==> config.mk <==
export PLATFORM = asap7
export DESIGN_NAME = dmx_break_mab_validator_flat
export DESIGN_NICKNAME = d
export VERILOG_FILES = /design/src/rtl/dmx_break_mab_validator_if.sv /design/src/rtl/dmx_break_mab_validator.sv /design/src/flat_wrapper.sv
export SDC_FILE = /design/constraint.sdc
export NUM_CORES = 1
export LEC_CHECK = 0
export ABC_AREA = 1
export BUFFER_PORTS_ARGS = -buffer_cell BUFx2_ASAP7_75t_R
export CORE_ASPECT_RATIO = 0.7
export CORE_MARGIN = 1
export CORE_UTILIZATION = 30
export CORNER = WC
export CTS_CLUSTER_DIAMETER = 20
export DETAILED_ROUTE_END_ITERATION = 8
export SYNTH_ARGS = -nofsm -noshare
export SYNTH_HDL_FRONTEND = slang
export SYNTH_SLANG_ARGS = --single-unit
==> constraint.sdc <==
# times in ps, capacitances in fF
create_clock -name clk -period 550 [get_ports clk]
set_input_delay 55 -clock clk [delete_from_list [all_inputs] [get_ports clk]]
set_output_delay 55 -clock clk [all_outputs]
set_load 0.5 [all_outputs]
==> src/rtl/dmx_break_mab_validator_if.sv <==
// Bundle between the DMX receive pin side and the slot decoder for the BREAK/MAB validator.
// Inputs are levels sampled every clock; all outputs are strobes or levels from registers (no valid/ready handshake).
interface dmx_break_mab_validator_if #(
  parameter int CNT_W = 32
);
  logic             enable;
  logic             signal_in;
  logic             frame_start;
  logic [CNT_W-1:0] break_width;
  logic [CNT_W-1:0] mab_width;
  logic             err_long_break;
  logic             err_short_mab;
  logic             err_long_mab;
  logic             line_stuck;
  logic [1:0]       state_dbg;

  modport master (
    output enable, signal_in,
    input  frame_start, break_width, mab_width, err_long_break,
    input  err_short_mab, err_long_mab, line_stuck, state_dbg
  );

  modport slave (
    input  enable, signal_in,
    output frame_start, break_width, mab_width, err_long_break,
    output err_short_mab, err_long_mab, line_stuck, state_dbg
  );
endinterface

==> src/rtl/dmx_break_mab_validator.sv <==
// DMX512 reset-sequence detector: synchronises and glitch-filters the line, then times
// BREAK and MAB against their windows and flags frame start or timing errors.
module dmx_break_mab_validator #(
  parameter int unsigned CLK_FREQ      = 20_000_000,
  parameter int unsigned MIN_BREAK_US  = 88,
  parameter int unsigned MAX_BREAK_MS  = 1000,
  parameter int unsigned MIN_MAB_US    = 8,
  parameter int unsigned MAX_MAB_MS    = 1000,
  parameter int unsigned GLITCH_CYCLES = 4,
  parameter int          CNT_W         = 32
) (
  input  logic                          clk,
  input  logic                          rst_n,
  dmx_break_mab_validator_if.slave      bus
);

  localparam longint unsigned MIN_BREAK_L = (longint'(CLK_FREQ) / 1_000_000) * MIN_BREAK_US;
  localparam longint unsigned MAX_BREAK_L = (longint'(CLK_FREQ) / 1_000) * MAX_BREAK_MS;
  localparam longint unsigned MIN_MAB_L   = (longint'(CLK_FREQ) / 1_000_000) * MIN_MAB_US;
  localparam longint unsigned MAX_MAB_L   = (longint'(CLK_FREQ) / 1_000) * MAX_MAB_MS;

  localparam logic [CNT_W-1:0] MIN_BREAK_CYC = CNT_W'(MIN_BREAK_L);
  localparam logic [CNT_W-1:0] BRK_SAT       = CNT_W'(MAX_BREAK_L + 1);
  localparam logic [CNT_W-1:0] MIN_MAB_CYC   = CNT_W'(MIN_MAB_L);
  localparam logic [CNT_W-1:0] MAB_SAT       = CNT_W'(MAX_MAB_L + 1);

  localparam int GW = (GLITCH_CYCLES > 1) ? $clog2(GLITCH_CYCLES) : 1;
  localparam logic [GW-1:0] G_LAST = GW'(GLITCH_CYCLES - 1);

  typedef enum logic [1:0] {
    ST_IDLE  = 2'd0,
    ST_BREAK = 2'd1,
    ST_MAB   = 2'd2,
    ST_STUCK = 2'd3
  } state_t;

  logic             sync1, sync2, filt, filt_d;
  logic [GW-1:0]    gcnt;
  state_t           state, state_n;
  logic [CNT_W-1:0] cnt, cnt_n;
  logic [CNT_W-1:0] break_hold, break_hold_n;
  logic [CNT_W-1:0] break_w_q, break_w_n, mab_w_q, mab_w_n;
  logic             fs_q, fs_n, elb_q, elb_n, esm_q, esm_n, elm_q, elm_n;
  logic             fall, rise;

  assign fall = filt_d & ~filt;
  assign rise = ~filt_d & filt;

  always_ff @(posedge clk) begin
    if (!rst_n) begin
      sync1      <= 1'b1;
      sync2      <= 1'b1;
      filt       <= 1'b1;
      filt_d     <= 1'b1;
      gcnt       <= '0;
      state      <= ST_IDLE;
      cnt        <= '0;
      break_hold <= '0;
      break_w_q  <= '0;
      mab_w_q    <= '0;
      fs_q       <= 1'b0;
      elb_q      <= 1'b0;
      esm_q      <= 1'b0;
      elm_q      <= 1'b0;
    end else begin
      sync1  <= bus.signal_in;
      sync2  <= sync1;
      filt_d <= filt;
      // Filter keeps running while disabled so re-enable never sees a stale level.
      if (sync2 != filt) begin
        if (gcnt == G_LAST) begin
          filt <= sync2;
          gcnt <= '0;
        end else begin
          gcnt <= gcnt + GW'(1);
        end
      end else begin
        gcnt <= '0;
      end
      state      <= state_n;
      cnt        <= cnt_n;
      break_hold <= break_hold_n;
      break_w_q  <= break_w_n;
      mab_w_q    <= mab_w_n;
      fs_q       <= fs_n;
      elb_q      <= elb_n;
      esm_q      <= esm_n;
      elm_q      <= elm_n;
    end
  end

  always_comb begin
    state_n      = state;
    cnt_n        = cnt;
    break_hold_n = break_hold;
    break_w_n    = break_w_q;
    mab_w_n      = mab_w_q;
    fs_n         = 1'b0;
    elb_n        = 1'b0;
    esm_n        = 1'b0;
    elm_n        = 1'b0;
    if (!bus.enable) begin
      state_n = ST_IDLE;
      cnt_n   = '0;
    end else begin
      case (state)
        ST_IDLE: begin
          cnt_n = '0;
          if (fall) begin
            state_n = ST_BREAK;
            cnt_n   = CNT_W'(1);
          end
        end
        ST_BREAK: begin
          if (cnt >= BRK_SAT) begin
            elb_n   = 1'b1;
            state_n = ST_STUCK;
            cnt_n   = '0;
          end else if (rise) begin
            if (cnt < MIN_BREAK_CYC) begin
              state_n = ST_IDLE;
              cnt_n   = '0;
            end else begin
              state_n      = ST_MAB;
              cnt_n        = CNT_W'(1);
              break_hold_n = cnt;
            end
          end else begin
            cnt_n = cnt + CNT_W'(1);
          end
        end
        ST_MAB: begin
          if (cnt >= MAB_SAT) begin
            elm_n   = 1'b1;
            state_n = ST_IDLE;
            cnt_n   = '0;
          end else if (fall) begin
            // The falling edge ending a MAB also starts the next low period.
            if (cnt < MIN_MAB_CYC) begin
              esm_n = 1'b1;
            end else begin
              fs_n      = 1'b1;
              break_w_n = break_hold;
              mab_w_n   = cnt;
            end
            state_n = ST_BREAK;
            cnt_n   = CNT_W'(1);
          end else begin
            cnt_n = cnt + CNT_W'(1);
          end
        end
        ST_STUCK: begin
          cnt_n = '0;
          if (rise) state_n = ST_IDLE;
        end
        default: begin
          state_n = ST_IDLE;
          cnt_n   = '0;
        end
      endcase
    end
  end

  assign bus.frame_start    = fs_q;
  assign bus.break_width    = break_w_q;
  assign bus.mab_width      = mab_w_q;
  assign bus.err_long_break = elb_q;
  assign bus.err_short_mab  = esm_q;
  assign bus.err_long_mab   = elm_q;
  assign bus.line_stuck     = (state == ST_STUCK);
  assign bus.state_dbg      = state;

endmodule

==> src/flat_wrapper.sv <==
// flat-port wrapper written by rule: the top's interface ports become plain ports
module dmx_break_mab_validator_flat 
#(
  parameter int unsigned CLK_FREQ      = 20_000_000,
  parameter int unsigned MIN_BREAK_US  = 88,
  parameter int unsigned MAX_BREAK_MS  = 1000,
  parameter int unsigned MIN_MAB_US    = 8,
  parameter int unsigned MAX_MAB_MS    = 1000,
  parameter int unsigned GLITCH_CYCLES = 4,
  parameter int          CNT_W         = 32
)
  (clk, rst_n, bus_enable, bus_signal_in, bus_frame_start, bus_break_width, bus_mab_width, bus_err_long_break, bus_err_short_mab, bus_err_long_mab, bus_line_stuck, bus_state_dbg);
  dmx_break_mab_validator_if #(.CNT_W(CNT_W)) bus_i ();
  input  logic clk;
  input  logic rst_n;
  input wire logic [$bits(bus_i.enable)-1:0] bus_enable;
  input wire logic [$bits(bus_i.signal_in)-1:0] bus_signal_in;
  output wire logic [$bits(bus_i.frame_start)-1:0] bus_frame_start;
  output wire logic [$bits(bus_i.break_width)-1:0] bus_break_width;
  output wire logic [$bits(bus_i.mab_width)-1:0] bus_mab_width;
  output wire logic [$bits(bus_i.err_long_break)-1:0] bus_err_long_break;
  output wire logic [$bits(bus_i.err_short_mab)-1:0] bus_err_short_mab;
  output wire logic [$bits(bus_i.err_long_mab)-1:0] bus_err_long_mab;
  output wire logic [$bits(bus_i.line_stuck)-1:0] bus_line_stuck;
  output wire logic [$bits(bus_i.state_dbg)-1:0] bus_state_dbg;
  assign bus_i.enable = bus_enable;
  assign bus_i.signal_in = bus_signal_in;
  assign bus_frame_start = bus_i.frame_start;
  assign bus_break_width = bus_i.break_width;
  assign bus_mab_width = bus_i.mab_width;
  assign bus_err_long_break = bus_i.err_long_break;
  assign bus_err_short_mab = bus_i.err_short_mab;
  assign bus_err_long_mab = bus_i.err_long_mab;
  assign bus_line_stuck = bus_i.line_stuck;
  assign bus_state_dbg = bus_i.state_dbg;
  dmx_break_mab_validator #(.CLK_FREQ(CLK_FREQ), .MIN_BREAK_US(MIN_BREAK_US), .MAX_BREAK_MS(MAX_BREAK_MS), .MIN_MAB_US(MIN_MAB_US), .MAX_MAB_MS(MAX_MAB_MS), .GLITCH_CYCLES(GLITCH_CYCLES), .CNT_W(CNT_W)) u_core (.clk(clk), .rst_n(rst_n), .bus(bus_i));
endmodule
**Word level (Yosys, flattened, before mapping)**

Index checks and enable logic that the tools add are counted.

- Bits in registers: 140
- Latch bits: 0
- Memory bits (writable): 0
- ROM bits: 0
- Bits of input ports: 4
- Output and inout bits: 71
- Word-level logic and storage cells: 65
- Memories kept: 0

- Add/subtract/negate cells: 2
- Multiply operators: 0
- Div/mod/pow operators: 0
- Magnitude comparators: 3
- Eq/ne operators: 7
- Shift operators: 0
- Muxes and demuxes: 17
- Bitwise operators: 12
- Reduce and logical (&&, ||, !) cells: 10

Operators with widths:

| cell | number |
|---|---|
| 32-bit 2-to-1 mux | 4 |
| 32-bit case mux with 4 select lines | 1 |
| 32-bit by 1-bit adder with 32-bit output, second input constant | 1 |
| 32-bit by 25-bit >= comparator with 1-bit output, second input constant | 1 |
| 32-bit by 11-bit < comparator with 1-bit output, second input constant | 1 |
| 32-bit by 8-bit < comparator with 1-bit output, second input constant | 1 |
| 2-bit 2-to-1 mux | 6 |
| 1-bit inverter | 10 |
| 5-bit AND reduction | 2 |
| 2-bit case mux with 4 select lines | 1 |
| 2-bit equality test, second input constant | 3 |
| 2-bit AND reduction | 3 |
| 3-bit AND reduction | 2 |
| 1-bit 2-to-1 mux | 5 |
| 5-bit OR reduction | 1 |
| 3-bit by 1-bit != test with 1-bit output, second input constant | 1 |
| 3-bit OR reduction | 1 |
| 2-bit by 1-bit adder with 2-bit output, second input constant | 1 |
| 1-bit AND | 2 |
| 2-bit by 1-bit equality test with 1-bit output, second input constant | 1 |
| 2-bit zero test | 1 |
| 2-bit by 1-bit != test with 1-bit output, second input constant | 1 |
| 1-bit != test | 1 |

**Longest topological paths before layout**

Gate-level depths: netlist of run 1.

- Word-level depth: 5
- Gate-level depth with buffers: 11
- Gate-level depth less buffers: 10

**Worst setup path before layout of run 1**

No wires, ideal clock.

- Kind: reg-to-reg
- From: reg u_core.cnt[8]
- To: reg u_core.break_hold[0]
- Setup time: 30.0 ps
- Data arrival time: 435.3 ps
- Required time: 520.0 ps
- Path slack: 84.7 ps
- Cell stages (with the launch flop): 11
- Path buffers: 1
- Period minus slack after synthesis: 465.3 ps
- Cells stage by stage: DFFHQNx1 -> INVx2 -> NAND2x1 -> NOR2x1 -> NAND2x1 -> OAI21x1 -> AOI21x1 -> NAND2x2 -> BUFx2 -> AND2x2 -> NOR2x2

- Longest elaborated chain between the ends: 3
- Elaborated cells between the ends (all ways): 5
- Those cells by class: 2 x order compare; 2 x bitwise; 1 x reduce/logical

RTL lines:

| element | line | RTL |
|---|---|---|
| start, declared | dmx_break_mab_validator.sv:40 | `logic [CNT_W-1:0] cnt, cnt_n;` |
| start signal, assigned | dmx_break_mab_validator.sv:81 | `cnt <= cnt_n;` |
| 32-bit by 11-bit < comparator with 1-bit output or 32-bit by 25-bit >= comparator with 1-bit output (tied branches) | dmx_break_mab_validator.sv:120, dmx_break_mab_validator.sv:115 |  |
| 1-bit inverter (no source line) | - |  |
| 5-bit AND reduction (no source line) (*) | - |  |
| end signal, assigned | dmx_break_mab_validator.sv:82 | `break_hold <= break_hold_n;` |
| end, declared | dmx_break_mab_validator.sv:41 | `logic [CNT_W-1:0] break_hold, break_hold_n;` |

Every way passes the cells marked *; elsewhere a longest branch is shown, timed or not.
A chain may end at the register's enable or synchronous reset.

**Final worst setup path of run 1**

- From: reg u_core.cnt[13]
- To: reg u_core.esm_q (netlist: u_core.bus.err_short_mab)

- Longest elaborated chain between the ends: 2
- Elaborated cells between the ends (all ways): 4
- Those cells by class: 2 x order compare; 1 x mux; 1 x reduce/logical

RTL lines:

| element | line | RTL |
|---|---|---|
| 32-bit by 25-bit >= comparator with 1-bit output or 32-bit by 8-bit < comparator with 1-bit output (tied branches) | dmx_break_mab_validator.sv:133, dmx_break_mab_validator.sv:139 |  |
| 5-bit OR reduction (no source line) or 1-bit 2-to-1 mux (tied branches) | - |  |
| end signal, assigned | dmx_break_mab_validator.sv:87 | `esm_q <= esm_n;` |
| end, declared | dmx_break_mab_validator.sv:43 | `logic fs_q, fs_n, elb_q, elb_n, esm_q, esm_n, elm_q, elm_n;` |

Parallel ways exist; a longest one is shown, timed or not.

==> results.sh, run 1 <==
export IMPL_rows=52
export IMPL_core_area_um2=284
export IMPL_worstPathMaxFanout=42
export IMPL_synth_ff_type="DFFHQNx1"
export IMPL_synth_top_area_cell="DFFHQNx1"
export IMPL_hold_depth=3
export IMPL_grt_pass1_vias=5047
export IMPL_wl_m3_um=663
export IMPL_crit_type="register to register"
export IMPL_antenna_cells=0
export IMPL_slew_viol_final=0
export IMPL_die_area_um2=361
export IMPL_insertion_delay_ps=102
export IMPL_ant_nets=0
export IMPL_hold_path_end="u_core.sync1$_SDFF_PN1_"
export IMPL_synth_seq_cells=112
export IMPL_synth_comb_area_leader="simple AND/OR/NAND/NOR gates"
export IMPL_p_clk_share_pct=33.7
export IMPL_max_slew_margin_rel_pct=33.1
export IMPL_cts_buffer_depth=2
export IMPL_ff2ff_path_depth=9
export IMPL_synthCells=704
export IMPL_synth_compound_area_share_pct=20.5
export IMPL_fillers=1378
export IMPL_min_path_type="input port to register"
export IMPL_startpoint_type="register"
export IMPL_timing_rr_end="u_core.bus.err_short_mab$_SDFF_PP0_"
export IMPL_viasPerCell=6.20
export IMPL_avgSynthCellArea_um2=0.123
export IMPL_max_vdd_ir_drop_mv=1.55
export IMPL_clock_sinks=112
export IMPL_synth_top_area_share_pct=37.8
export IMPL_hp_start="bus_signal_in"
export IMPL_p_int_uw=227
export IMPL_power_net_switching_uw=71.3
export IMPL_setup_tns_ps=0
export IMPL_synth_xor_area_share_pct=1.48
export IMPL_ys_async_sr_fraction_pct=0
export IMPL_htreeDepth=3
export IMPL_wl_m2_um=815
export IMPL_layout_drive_gt1_share_pct=25.7
export IMPL_yosysWarnings=1
export IMPL_hold_violations=0
export IMPL_nets=762
export IMPL_die_x_um=22.3
export IMPL_gr_total_overflow=0
export IMPL_synth_distinct_cells=33
export IMPL_initialDrtViolationCount=77
export IMPL_synth_most_common_cell="INVx1"
export IMPL_gp_congestion=0.551
export IMPL_io_buffers=60
export IMPL_grt_setup_unrepaired="false"
export IMPL_max_freq_mhz=1940
export IMPL_die_h_um=16.2
export IMPL_setup_viol=0
export IMPL_finalWirelength_um=1600
export IMPL_grt_usage_pct=5.52
export IMPL_post_route_drc_count=0
export IMPL_vias=5372
export IMPL_syn_to_final_growth_pct=8.58
export IMPL_wire_per_inst_um=1.85
export IMPL_worstMarginPinSlew_ps=214
export IMPL_period_needed_ps=515
export IMPL_fin_crit_sh_pct=93.6
export IMPL_grt_pass1_wl_um=2560
export IMPL_drt_pass1_iter_count=4
export IMPL_synth_fa_ha_area_share_pct=0
export IMPL_status="complete, no violations"
export IMPL_ios=75
export IMPL_power_per_cell_area_nw_per_um2=3190
export IMPL_cp_arrival_ps=589
export IMPL_power_leakage_nw=1250
export IMPL_cts_root_buffer="BUFx4"
export IMPL_synthSimpleGateAreaFrac_pct=28.5
export IMPL_worst_setup_path_end_kind="register"
export IMPL_dr_wl_m4_um=80
export IMPL_place_hpwl_um=1190
export IMPL_grt_max_degree=55
export IMPL_combPwrFrac_pct=3.3
export IMPL_synth_common_cells="123 x INVx1, 112 x DFFHQNx1, 90 x NAND2x1"
export IMPL_total_power_uw=299
export IMPL_reg2reg_from="u_core.cnt[13]$_SDFF_PN0_"
export IMPL_cap_violations=0
export IMPL_r2r_setup_slack_ps=35
export IMPL_ys_seq_area_share_pct=37.8
export IMPL_cts_buffers=9
export IMPL_final_setup_skew_ps=9.88
export IMPL_cts_clk_slew_worst_paths_ps=48
export IMPL_critPathRequiredTime_ps=625
export IMPL_synth_area_um2=86.5
export IMPL_switching_share_pct=23.8
export IMPL_p_seq_share_pct=63.1
export IMPL_cts_tree="done"
export IMPL_floorplan_initialDensity_pct=30.4
export IMPL_yosys_top_cells_area="DFFHQNx1 38%, NAND2x1 9.1%, AOI21x1 8.2%"
-- kinds of logic after synthesis --
logic type	after synthesis
flip-flops	112
AO/OA/AOI/OAI	165
AND/OR/NAND/NOR	239
buffers and inverters	179
XOR/XNOR	8
other	1
-- worst max-delay path, cell delays in order (launching register included) --
cell and delay [ps]:
DFFHQNx1 140, INVx4 36, NAND2x2 27, NOR2x1 24
NAND2x1 33, OAI21x1 20, AOI21x1 47, BUFx5 93
NAND3x1 42, NOR3x1 23
-- what timing repair did --
| item | CTS | global route |
|---|---|---|
| setup buffers | 0 | 0 |
| gates resized for setup | 0 | 0 |
| hold buffers | 1 | 0 |
| endpoints found under the hold margin | 1 | 0 |
| endpoints found under the setup margin | 0 | 0 |
-- metrics by stage --
stage | hold slack (ps) | utilization [%] | cells | setup WS, ps | cell area [um^2]
detailed placement | 69.0 | 32.3 | 850 | 47.7 | 91.9
global placement | 69.0 | 32.3 | 850 | 53.0 | 91.9
CTS | 5.78 | 33.0 | 866 | 36.6 | 93.9
finish | 10.6 | 33.0 | 866 | 35.3 | 93.9
global route | 2.47 | 33.0 | 866 | 11.7 | 93.9
floorplan | 67.4 | - | 717 | 84.7 | 87.0
-- layout by cell type (no fill, tap or decap), types with 3 or more instances in the layout --
cell      count
BUFx5         4
AO21x1       56
XOR2x2        8
AOI21x1      61
NOR2x1       31
AND2x2       37
OA21x2        4
NAND2x1      90
NOR2x2       37
NAND3x1       7
DFFHQNx1    112
BUFx4         9
AND4x1        9
BUFx2        67
INVx1       122
NOR3x1        6
NAND2x2       5
INVx2         8
AND3x1       11
BUFx6f        3
OAI21x1      39
TIELOx1      14
-- per-layer routing --
layer | part of all wire (%) | GRT usage (%)
M7 | 0 | 0
M4 | 5.0 | 1.99
M2 | 51 | 14.7
M5 | 2.6 | 1.26
M6 | 0 | 0
M3 | 41 | 9.18
-- how the worst max path moves through the flow --
stage | from | endpoint | depth (start not counted)
floorplan | u_core.cnt[8]$_SDFF_PN0_ | u_core.break_hold[0]$_SDFFE_PN0P_ | 10
global placement | u_core.cnt[13]$_SDFF_PN0_ | u_core.cnt[20]$_SDFF_PN0_ | 9
detailed placement | u_core.cnt[13]$_SDFF_PN0_ | u_core.bus.err_short_mab$_SDFF_PP0_ | 9
CTS | u_core.cnt[13]$_SDFF_PN0_ | u_core.bus.err_short_mab$_SDFF_PP0_ | 9
global route | u_core.cnt[13]$_SDFF_PN0_ | u_core.bus.err_short_mab$_SDFF_PP0_ | 9
finish | u_core.cnt[13]$_SDFF_PN0_ | u_core.bus.err_short_mab$_SDFF_PP0_ | 9
-- cell type report --
class / instances / area [um^2] / area share [%]
inverter: 133 / 6.05 / 6.44
sequential: 112 / 32.7 / 34.8
clock buffer: 11 / 1.24 / 1.32
tap: 104 / 3.03 / 3.23
multi-input combinational: 412 / 43.7 / 46.5
clock inverter: 4 / 0.656 / 0.699
timing repair buffer: 76 / 5.96 / 6.35
tie: 14 / 0.612 / 0.652
-- registers in the layout, indices dropped and copies added (netlist names) --
register,count
u_core.sync2,1
u_core.bus.break_width,25
u_core.bus.err_long_break,1
u_core.bus.frame_start,1
u_core.bus.state_dbg,2
u_core.bus.err_short_mab,1
u_core.filt_d,1
u_core.bus.err_long_mab,1
u_core.gcnt,2
u_core.cnt,25
u_core.bus.mab_width,25
u_core.filt,1
u_core.sync1,1
u_core.break_hold,25
-- power groups by stage --
stage          clock network (mW)  logic, mW  registers, mW
6_report                    0.101    0.00985          0.189
5_1_grt                     0.108     0.0105          0.189
4_1_cts                     0.103    0.00990          0.189
3_5_place_dp                    0    0.00981          0.197
3_3_place_gp                    0    0.00982          0.197
2_1_floorplan                   0    0.00961          0.197
Power figures use the tool's default switching activity.
==> inputs of run 2 (changes only) <==
CTS_BUF_LIST = BUFx8_ASAP7_75t_R   (was default)
==> run 2 against run 1 <==
- fmax up 0.69%
- clock skew decreased by 2.9 ps
- hold slack worse by 1.6 ps
- largest power group unchanged
- highest routed layer unchanged
==> results.sh, run 2 (synthesis results as in run 1) <==
export IMPL_post_cts_resized=0
export IMPL_status="complete, no violations"
export IMPL_grt_usage_pct=5.53
export IMPL_cts_setup_buffers=0
export IMPL_io_buffers=60
export IMPL_drt_pass1_iter_count=4
export IMPL_hold_worst_slack_ps=9.02
export IMPL_dr_wl_m4_um=81
export IMPL_grt_pass1_vias=5024
export IMPL_core_area_um2=284
export IMPL_layout_commonest_cell="INVx1"
export IMPL_grt_setup_unrepaired="false"
export IMPL_cap_violations=0
export IMPL_hold_path_end="u_core.sync1$_SDFF_PN1_"
export IMPL_postCtsHoldBufs=0
export IMPL_setup_tns_ps=0
export IMPL_cts_tree="done"
export IMPL_max_vdd_ir_drop_mv=1.26
export IMPL_finalNonFillerCells=865
export IMPL_worstPathMaxFanout=42
export IMPL_gr_total_overflow=0
export IMPL_insertion_delay_ps=82
export IMPL_wl_m2_um=811
export IMPL_cp_slowest_stage_delay_ps=134
export IMPL_place_hpwl_um=1190
export IMPL_final_cell_mix="122 x INVx1, 112 x DFFHQNx1, 90 x NAND2x1, 66 x BUFx2, 61 x AOI21x1"
export IMPL_cts_buffer_depth=2
export IMPL_fin_crit_sh_pct=92.9
export IMPL_crit_chain="INVx4, NAND2x2, NOR2x1, NAND2x1, OAI21x1, AOI21x1, BUFx5, NAND3x1, NOR3x1"
export IMPL_clock_sinks=112
export IMPL_finalInstanceArea_um2=94.4
export IMPL_regArea_um2=32.7
export IMPL_die_x_um=22.3
export IMPL_hp_start="bus_signal_in"
export IMPL_cp_arrival_ps=566
export IMPL_viasPerCell=6.20
export IMPL_multiInputGateArea_um2=43.7
export IMPL_power_per_cell_area_nw_per_um2=3370
export IMPL_cts_buffers=9
export IMPL_top_layer_used="M5"
export IMPL_grt_max_degree=55
export IMPL_ff2ff_path_depth=9
export IMPL_vias=5361
export IMPL_cp_buffers_inverters=2
export IMPL_die_area_um2=361
export IMPL_initialDrtViolationCount=79
export IMPL_layout_drive_gt1_share_pct=25.6
export IMPL_die_h_um=16.2
export IMPL_worst_setup_path_end_kind="register"
export IMPL_timing_rr_end="u_core.bus.err_short_mab$_SDFF_PP0_"
export IMPL_max_slew_margin_rel_pct=33.1
export IMPL_grt_pass1_wl_um=2560
export IMPL_startpoint_type="register"
export IMPL_fillers=1378
export IMPL_critPathRequiredTime_ps=604
export IMPL_finalWirelength_um=1590
export IMPL_htreeDepth=3
export IMPL_final_setup_skew_ps=6.97
export IMPL_rows=52
export IMPL_ios=75
export IMPL_crit_type="register to register"
export IMPL_worstMarginPinSlew_ps=214
export IMPL_cts_clk_slew_worst_paths_ps=30
export IMPL_post_route_drc_count=0
export IMPL_placed_cell_area_um2=91.9
export IMPL_critical_path_top_delay_family="simple AND/OR/NAND/NOR gates"
export IMPL_reg2reg_from="u_core.cnt[13]$_SDFF_PN0_"
export IMPL_ant_nets=0
export IMPL_total_power_uw=318
export IMPL_hold_depth=2
export IMPL_max_freq_mhz=1960
export IMPL_floorplan_initialDensity_pct=30.4
export IMPL_gp_congestion=0.551
export IMPL_r2r_setup_slack_ps=39
export IMPL_crit_path_top_delay_cell="DFFHQNx1"
export IMPL_cts_root_buffer="BUFx8"
export IMPL_slew_viol_final=0
export IMPL_wire_per_inst_um=1.84
export IMPL_min_path_type="input port to register"
export IMPL_syn_to_final_growth_pct=9.16
export IMPL_wl_m3_um=660
export IMPL_hold_violations=0
export IMPL_setup_viol=0
export IMPL_antenna_cells=0
export IMPL_place_inst=850
export IMPL_period_needed_ps=511
export IMPL_nets=761
export IMPL_power_leakage_nw=1260
run 2: changes by cell type in the layout (fill, tap and decap cells not counted):
cell	change
BUFx4f	-1
BUFx4	-9
BUFx10	-1
BUFx2	-1
BUFx8	+10
INVx2	+1
run 2: per-stage QoR:
stage               util (%)  worst slack (ps)
CTS                     33.2              40.8
floorplan                  -              84.7
finish                  33.2              38.8
global placement        32.3              53.0
detailed placement      32.3              47.7
global route            33.2              16.9
run 2: final cells by class:
cell class,count,area share [%]
inverter,133,6.41
sequential,112,34.6
tap,104,3.21
clock inverter,5,0.757
timing repair buffer,75,6.24
clock buffer,10,1.85
multi-input combinational,412,46.3
tie,14,0.649
run 2: how the worst max path moves through the flow:
| stage | from | endpoint | slack [ps] | depth (start not counted) |
|---|---|---|---|---|
| after floorplan | u_core.cnt[8]$_SDFF_PN0_ | u_core.break_hold[0]$_SDFFE_PN0P_ | 85 | 10 |
| after CTS | u_core.cnt[13]$_SDFF_PN0_ | u_core.bus.err_short_mab$_SDFF_PP0_ | 41 | 9 |
| after global routing | u_core.cnt[13]$_SDFF_PN0_ | u_core.bus.err_short_mab$_SDFF_PP0_ | 17 | 9 |
| after global placement | u_core.cnt[13]$_SDFF_PN0_ | u_core.cnt[20]$_SDFF_PN0_ | 53 | 9 |
| final | u_core.cnt[13]$_SDFF_PN0_ | u_core.bus.err_short_mab$_SDFF_PP0_ | 39 | 9 |
| after detailed placement | u_core.cnt[13]$_SDFF_PN0_ | u_core.bus.err_short_mab$_SDFF_PP0_ | 48 | 9 |
run 2: metal layers:
metal | up-vias | GRT usage (%)
M7 | - | 0
M6 | 0 | 0
M5 | 0 | 1.26
M4 | 52 | 1.99
M3 | 161 | 9.15
M2 | 2904 | 14.8
M1 | 2244 | -
run 2: report_power, final:
group,leakage [nW],switching (mW),internal [mW],total (mW)
Sequential,283,0.000129,0.189,0.190
Combinational,932,0.00674,0.00210,0.00977
Clock,41.4,0.0655,0.0531,0.119
Total,1260,0.0724,0.245,0.318
==> inputs of run 3 (changes only) <==
GPL_TIMING_DRIVEN = 0   (was default)
==> run 3 against run 2 <==
- largest power group unchanged
- largest cell class unchanged
- register-to-register slack better by 4 ps
- hold slack improved by 0.47 ps
- critical path type unchanged
- sequential power is essentially flat
- core utilization grew 1.1 points
==> results.sh, run 3 (synthesis results as in run 1) <==
export IMPL_cp_arrival_ps=566
export IMPL_die_h_um=16.2
export IMPL_io_buffers=60
export IMPL_power_leakage_nw=1340
export IMPL_cts_root_buffer="BUFx8"
export IMPL_core_area_um2=284
export IMPL_grt_setup_unrepaired="false"
export IMPL_max_freq_mhz=1970
export IMPL_hp_start="bus_signal_in"
export IMPL_die_x_um=22.3
export IMPL_nets=796
export IMPL_r2r_setup_slack_ps=43
export IMPL_worst_slack_ps=42.9
export IMPL_status="complete, no violations"
export IMPL_crit_type="register to register"
export IMPL_fillers=1442
export IMPL_postCtsHoldBufs=0
export IMPL_setup_viol=0
export IMPL_placed_cell_area_um2=94.4
export IMPL_hold_path_end="u_core.sync1$_SDFF_PN1_"
export IMPL_worst_setup_path_end_kind="register"
export IMPL_final_setup_skew_ps=6.54
export IMPL_final_cell_mix="124 x INVx1, 112 x DFFHQNx1, 97 x BUFx2, 90 x NAND2x1, 61 x AOI21x1"
export IMPL_grt_pass1_wl_um=2610
export IMPL_pre_cts_slack_ps=-6.42
export IMPL_layout_drive_gt1_share_pct=28.7
export IMPL_cts_buffer_depth=2
export IMPL_grt_pass1_vias=5081
export IMPL_place_inst=881
export IMPL_finalWirelength_um=1640
export IMPL_hold_worst_slack_ps=9.49
export IMPL_drt_pass1_iter_count=4
export IMPL_slew_viol_final=0
export IMPL_post_route_drc_count=0
export IMPL_gr_total_overflow=0
export IMPL_grt_max_degree=20
export IMPL_worstPathMaxFanout=10
export IMPL_setup_tns_ps=0
export IMPL_crit_chain="INVx2, NAND2x1, NOR2x1, NAND2x1, OAI21x1, AOI21x1, NAND2x2, BUFx2, AND2x2, NOR2x2"
export IMPL_ant_nets=0
export IMPL_clock_sinks=112
export IMPL_syn_to_final_growth_pct=12.8
export IMPL_power_per_cell_area_nw_per_um2=3320
export IMPL_antenna_cells=0
export IMPL_gp_congestion=0.555
export IMPL_finalInstanceArea_um2=97.5
export IMPL_vias=5500
export IMPL_cts_buffers=9
export IMPL_worstMarginPinSlew_ps=153
export IMPL_layout_commonest_cell="INVx1"
export IMPL_hold_depth=2
export IMPL_ff2ff_path_depth=10
export IMPL_floorplan_initialDensity_pct=30.4
export IMPL_cp_slowest_stage_delay_ps=116
export IMPL_period_needed_ps=507
export IMPL_total_power_uw=324
export IMPL_htreeDepth=3
export IMPL_regArea_um2=32.7
export IMPL_viasPerCell=6.10
export IMPL_crit_top_cell="NAND2x1"
export IMPL_finalNonFillerCells=901
export IMPL_multiInputGateArea_um2=43.7
export IMPL_place_hpwl_um=1290
export IMPL_critPathRequiredTime_ps=609
export IMPL_initialDrtViolationCount=78
export IMPL_die_area_um2=361
export IMPL_crit_path_top_delay_cell="DFFHQNx1"
export IMPL_fin_crit_sh_pct=92.2
export IMPL_wire_per_inst_um=1.82
export IMPL_cap_violations=0
export IMPL_post_cts_resized=0
export IMPL_fin_util_pct=34.3
export IMPL_startpoint_type="register"
export IMPL_ios=75
export IMPL_grt_usage_pct=5.67
export IMPL_hold_violations=0
export IMPL_cts_clk_slew_worst_paths_ps=31
export IMPL_max_vdd_ir_drop_mv=1.28
export IMPL_min_path_type="input port to register"
export IMPL_rows=52
export IMPL_cts_tree="done"
export IMPL_insertion_delay_ps=81
export IMPL_reg2reg_from="u_core.cnt[8]$_SDFF_PN0_"
export IMPL_timing_rr_end="u_core.break_hold[17]$_SDFFE_PN0P_"
export IMPL_max_slew_margin_rel_pct=52.2
-- run 3: worst max path at each step --
stage	startpoint	end	slack, ps	cells after the start
floorplan	u_core.cnt[8]$_SDFF_PN0_	u_core.break_hold[0]$_SDFFE_PN0P_	85	10
global placement	u_core.cnt[8]$_SDFF_PN0_	u_core.break_hold[18]$_SDFFE_PN0P_	-3	10
detailed placement	u_core.cnt[8]$_SDFF_PN0_	u_core.break_hold[19]$_SDFFE_PN0P_	-6	10
CTS	u_core.cnt[17]$_SDFF_PN0_	u_core.bus.break_width[23]$_SDFFE_PN0P_	16	10
global route	u_core.cnt[8]$_SDFF_PN0_	u_core.break_hold[17]$_SDFFE_PN0P_	17	10
finish	u_core.cnt[8]$_SDFF_PN0_	u_core.break_hold[17]$_SDFFE_PN0P_	43	10
-- run 3: where the power goes --
group	leakage (nW)	total, mW	internal (mW)	switching, mW
clock	43.5	0.123	0.0544	0.0684
sequential	283	0.190	0.189	0.000126
combinational	1010	0.0113	0.00314	0.00713
total	1340	0.324	0.247	0.0756
-- run 3: cell type report --
type | count | share of cell area (%)
plain buffers | 46 | 4.19
clock buffers | 10 | 1.79
clock inverters | 6 | 1.03
inverters | 133 | 6.16
multi-input cells | 412 | 44.8
flip-flops and latches | 112 | 33.5
well taps | 104 | 3.11
tie cells | 14 | 0.628
repair buffers | 64 | 4.80
-- run 3: worst max-delay path, delay by kind of cell (launching register included) --
family / cells / cell delay, ps
AND/OR/NAND/NOR: 6 / 179
flip-flops: 1 / 116
AO/OA/AOI/OAI: 2 / 78
buffers and inverters: 2 / 109
-- run 3: layer usage --
metal | wire length [um] | part of all wire [%] | vias to the layer above | GRT usage (%)
M1 | - | - | 2315 | -
M2 | 827 | 50 | 2923 | 15.2
M3 | 656 | 40 | 205 | 9.24
M4 | 109 | 6.6 | 57 | 2.04
M5 | 47 | 2.9 | 0 | 1.39
M6 | 0 | 0 | 0 | 0
M7 | 0 | 0 | - | 0
-- run 3: repair_timing --
item | CTS | global route
setup buffers | 2 | 2
hold endpoints to repair | 0 | 0
endpoints found under the setup margin | 25 | 32
pin swaps | 1 | 1
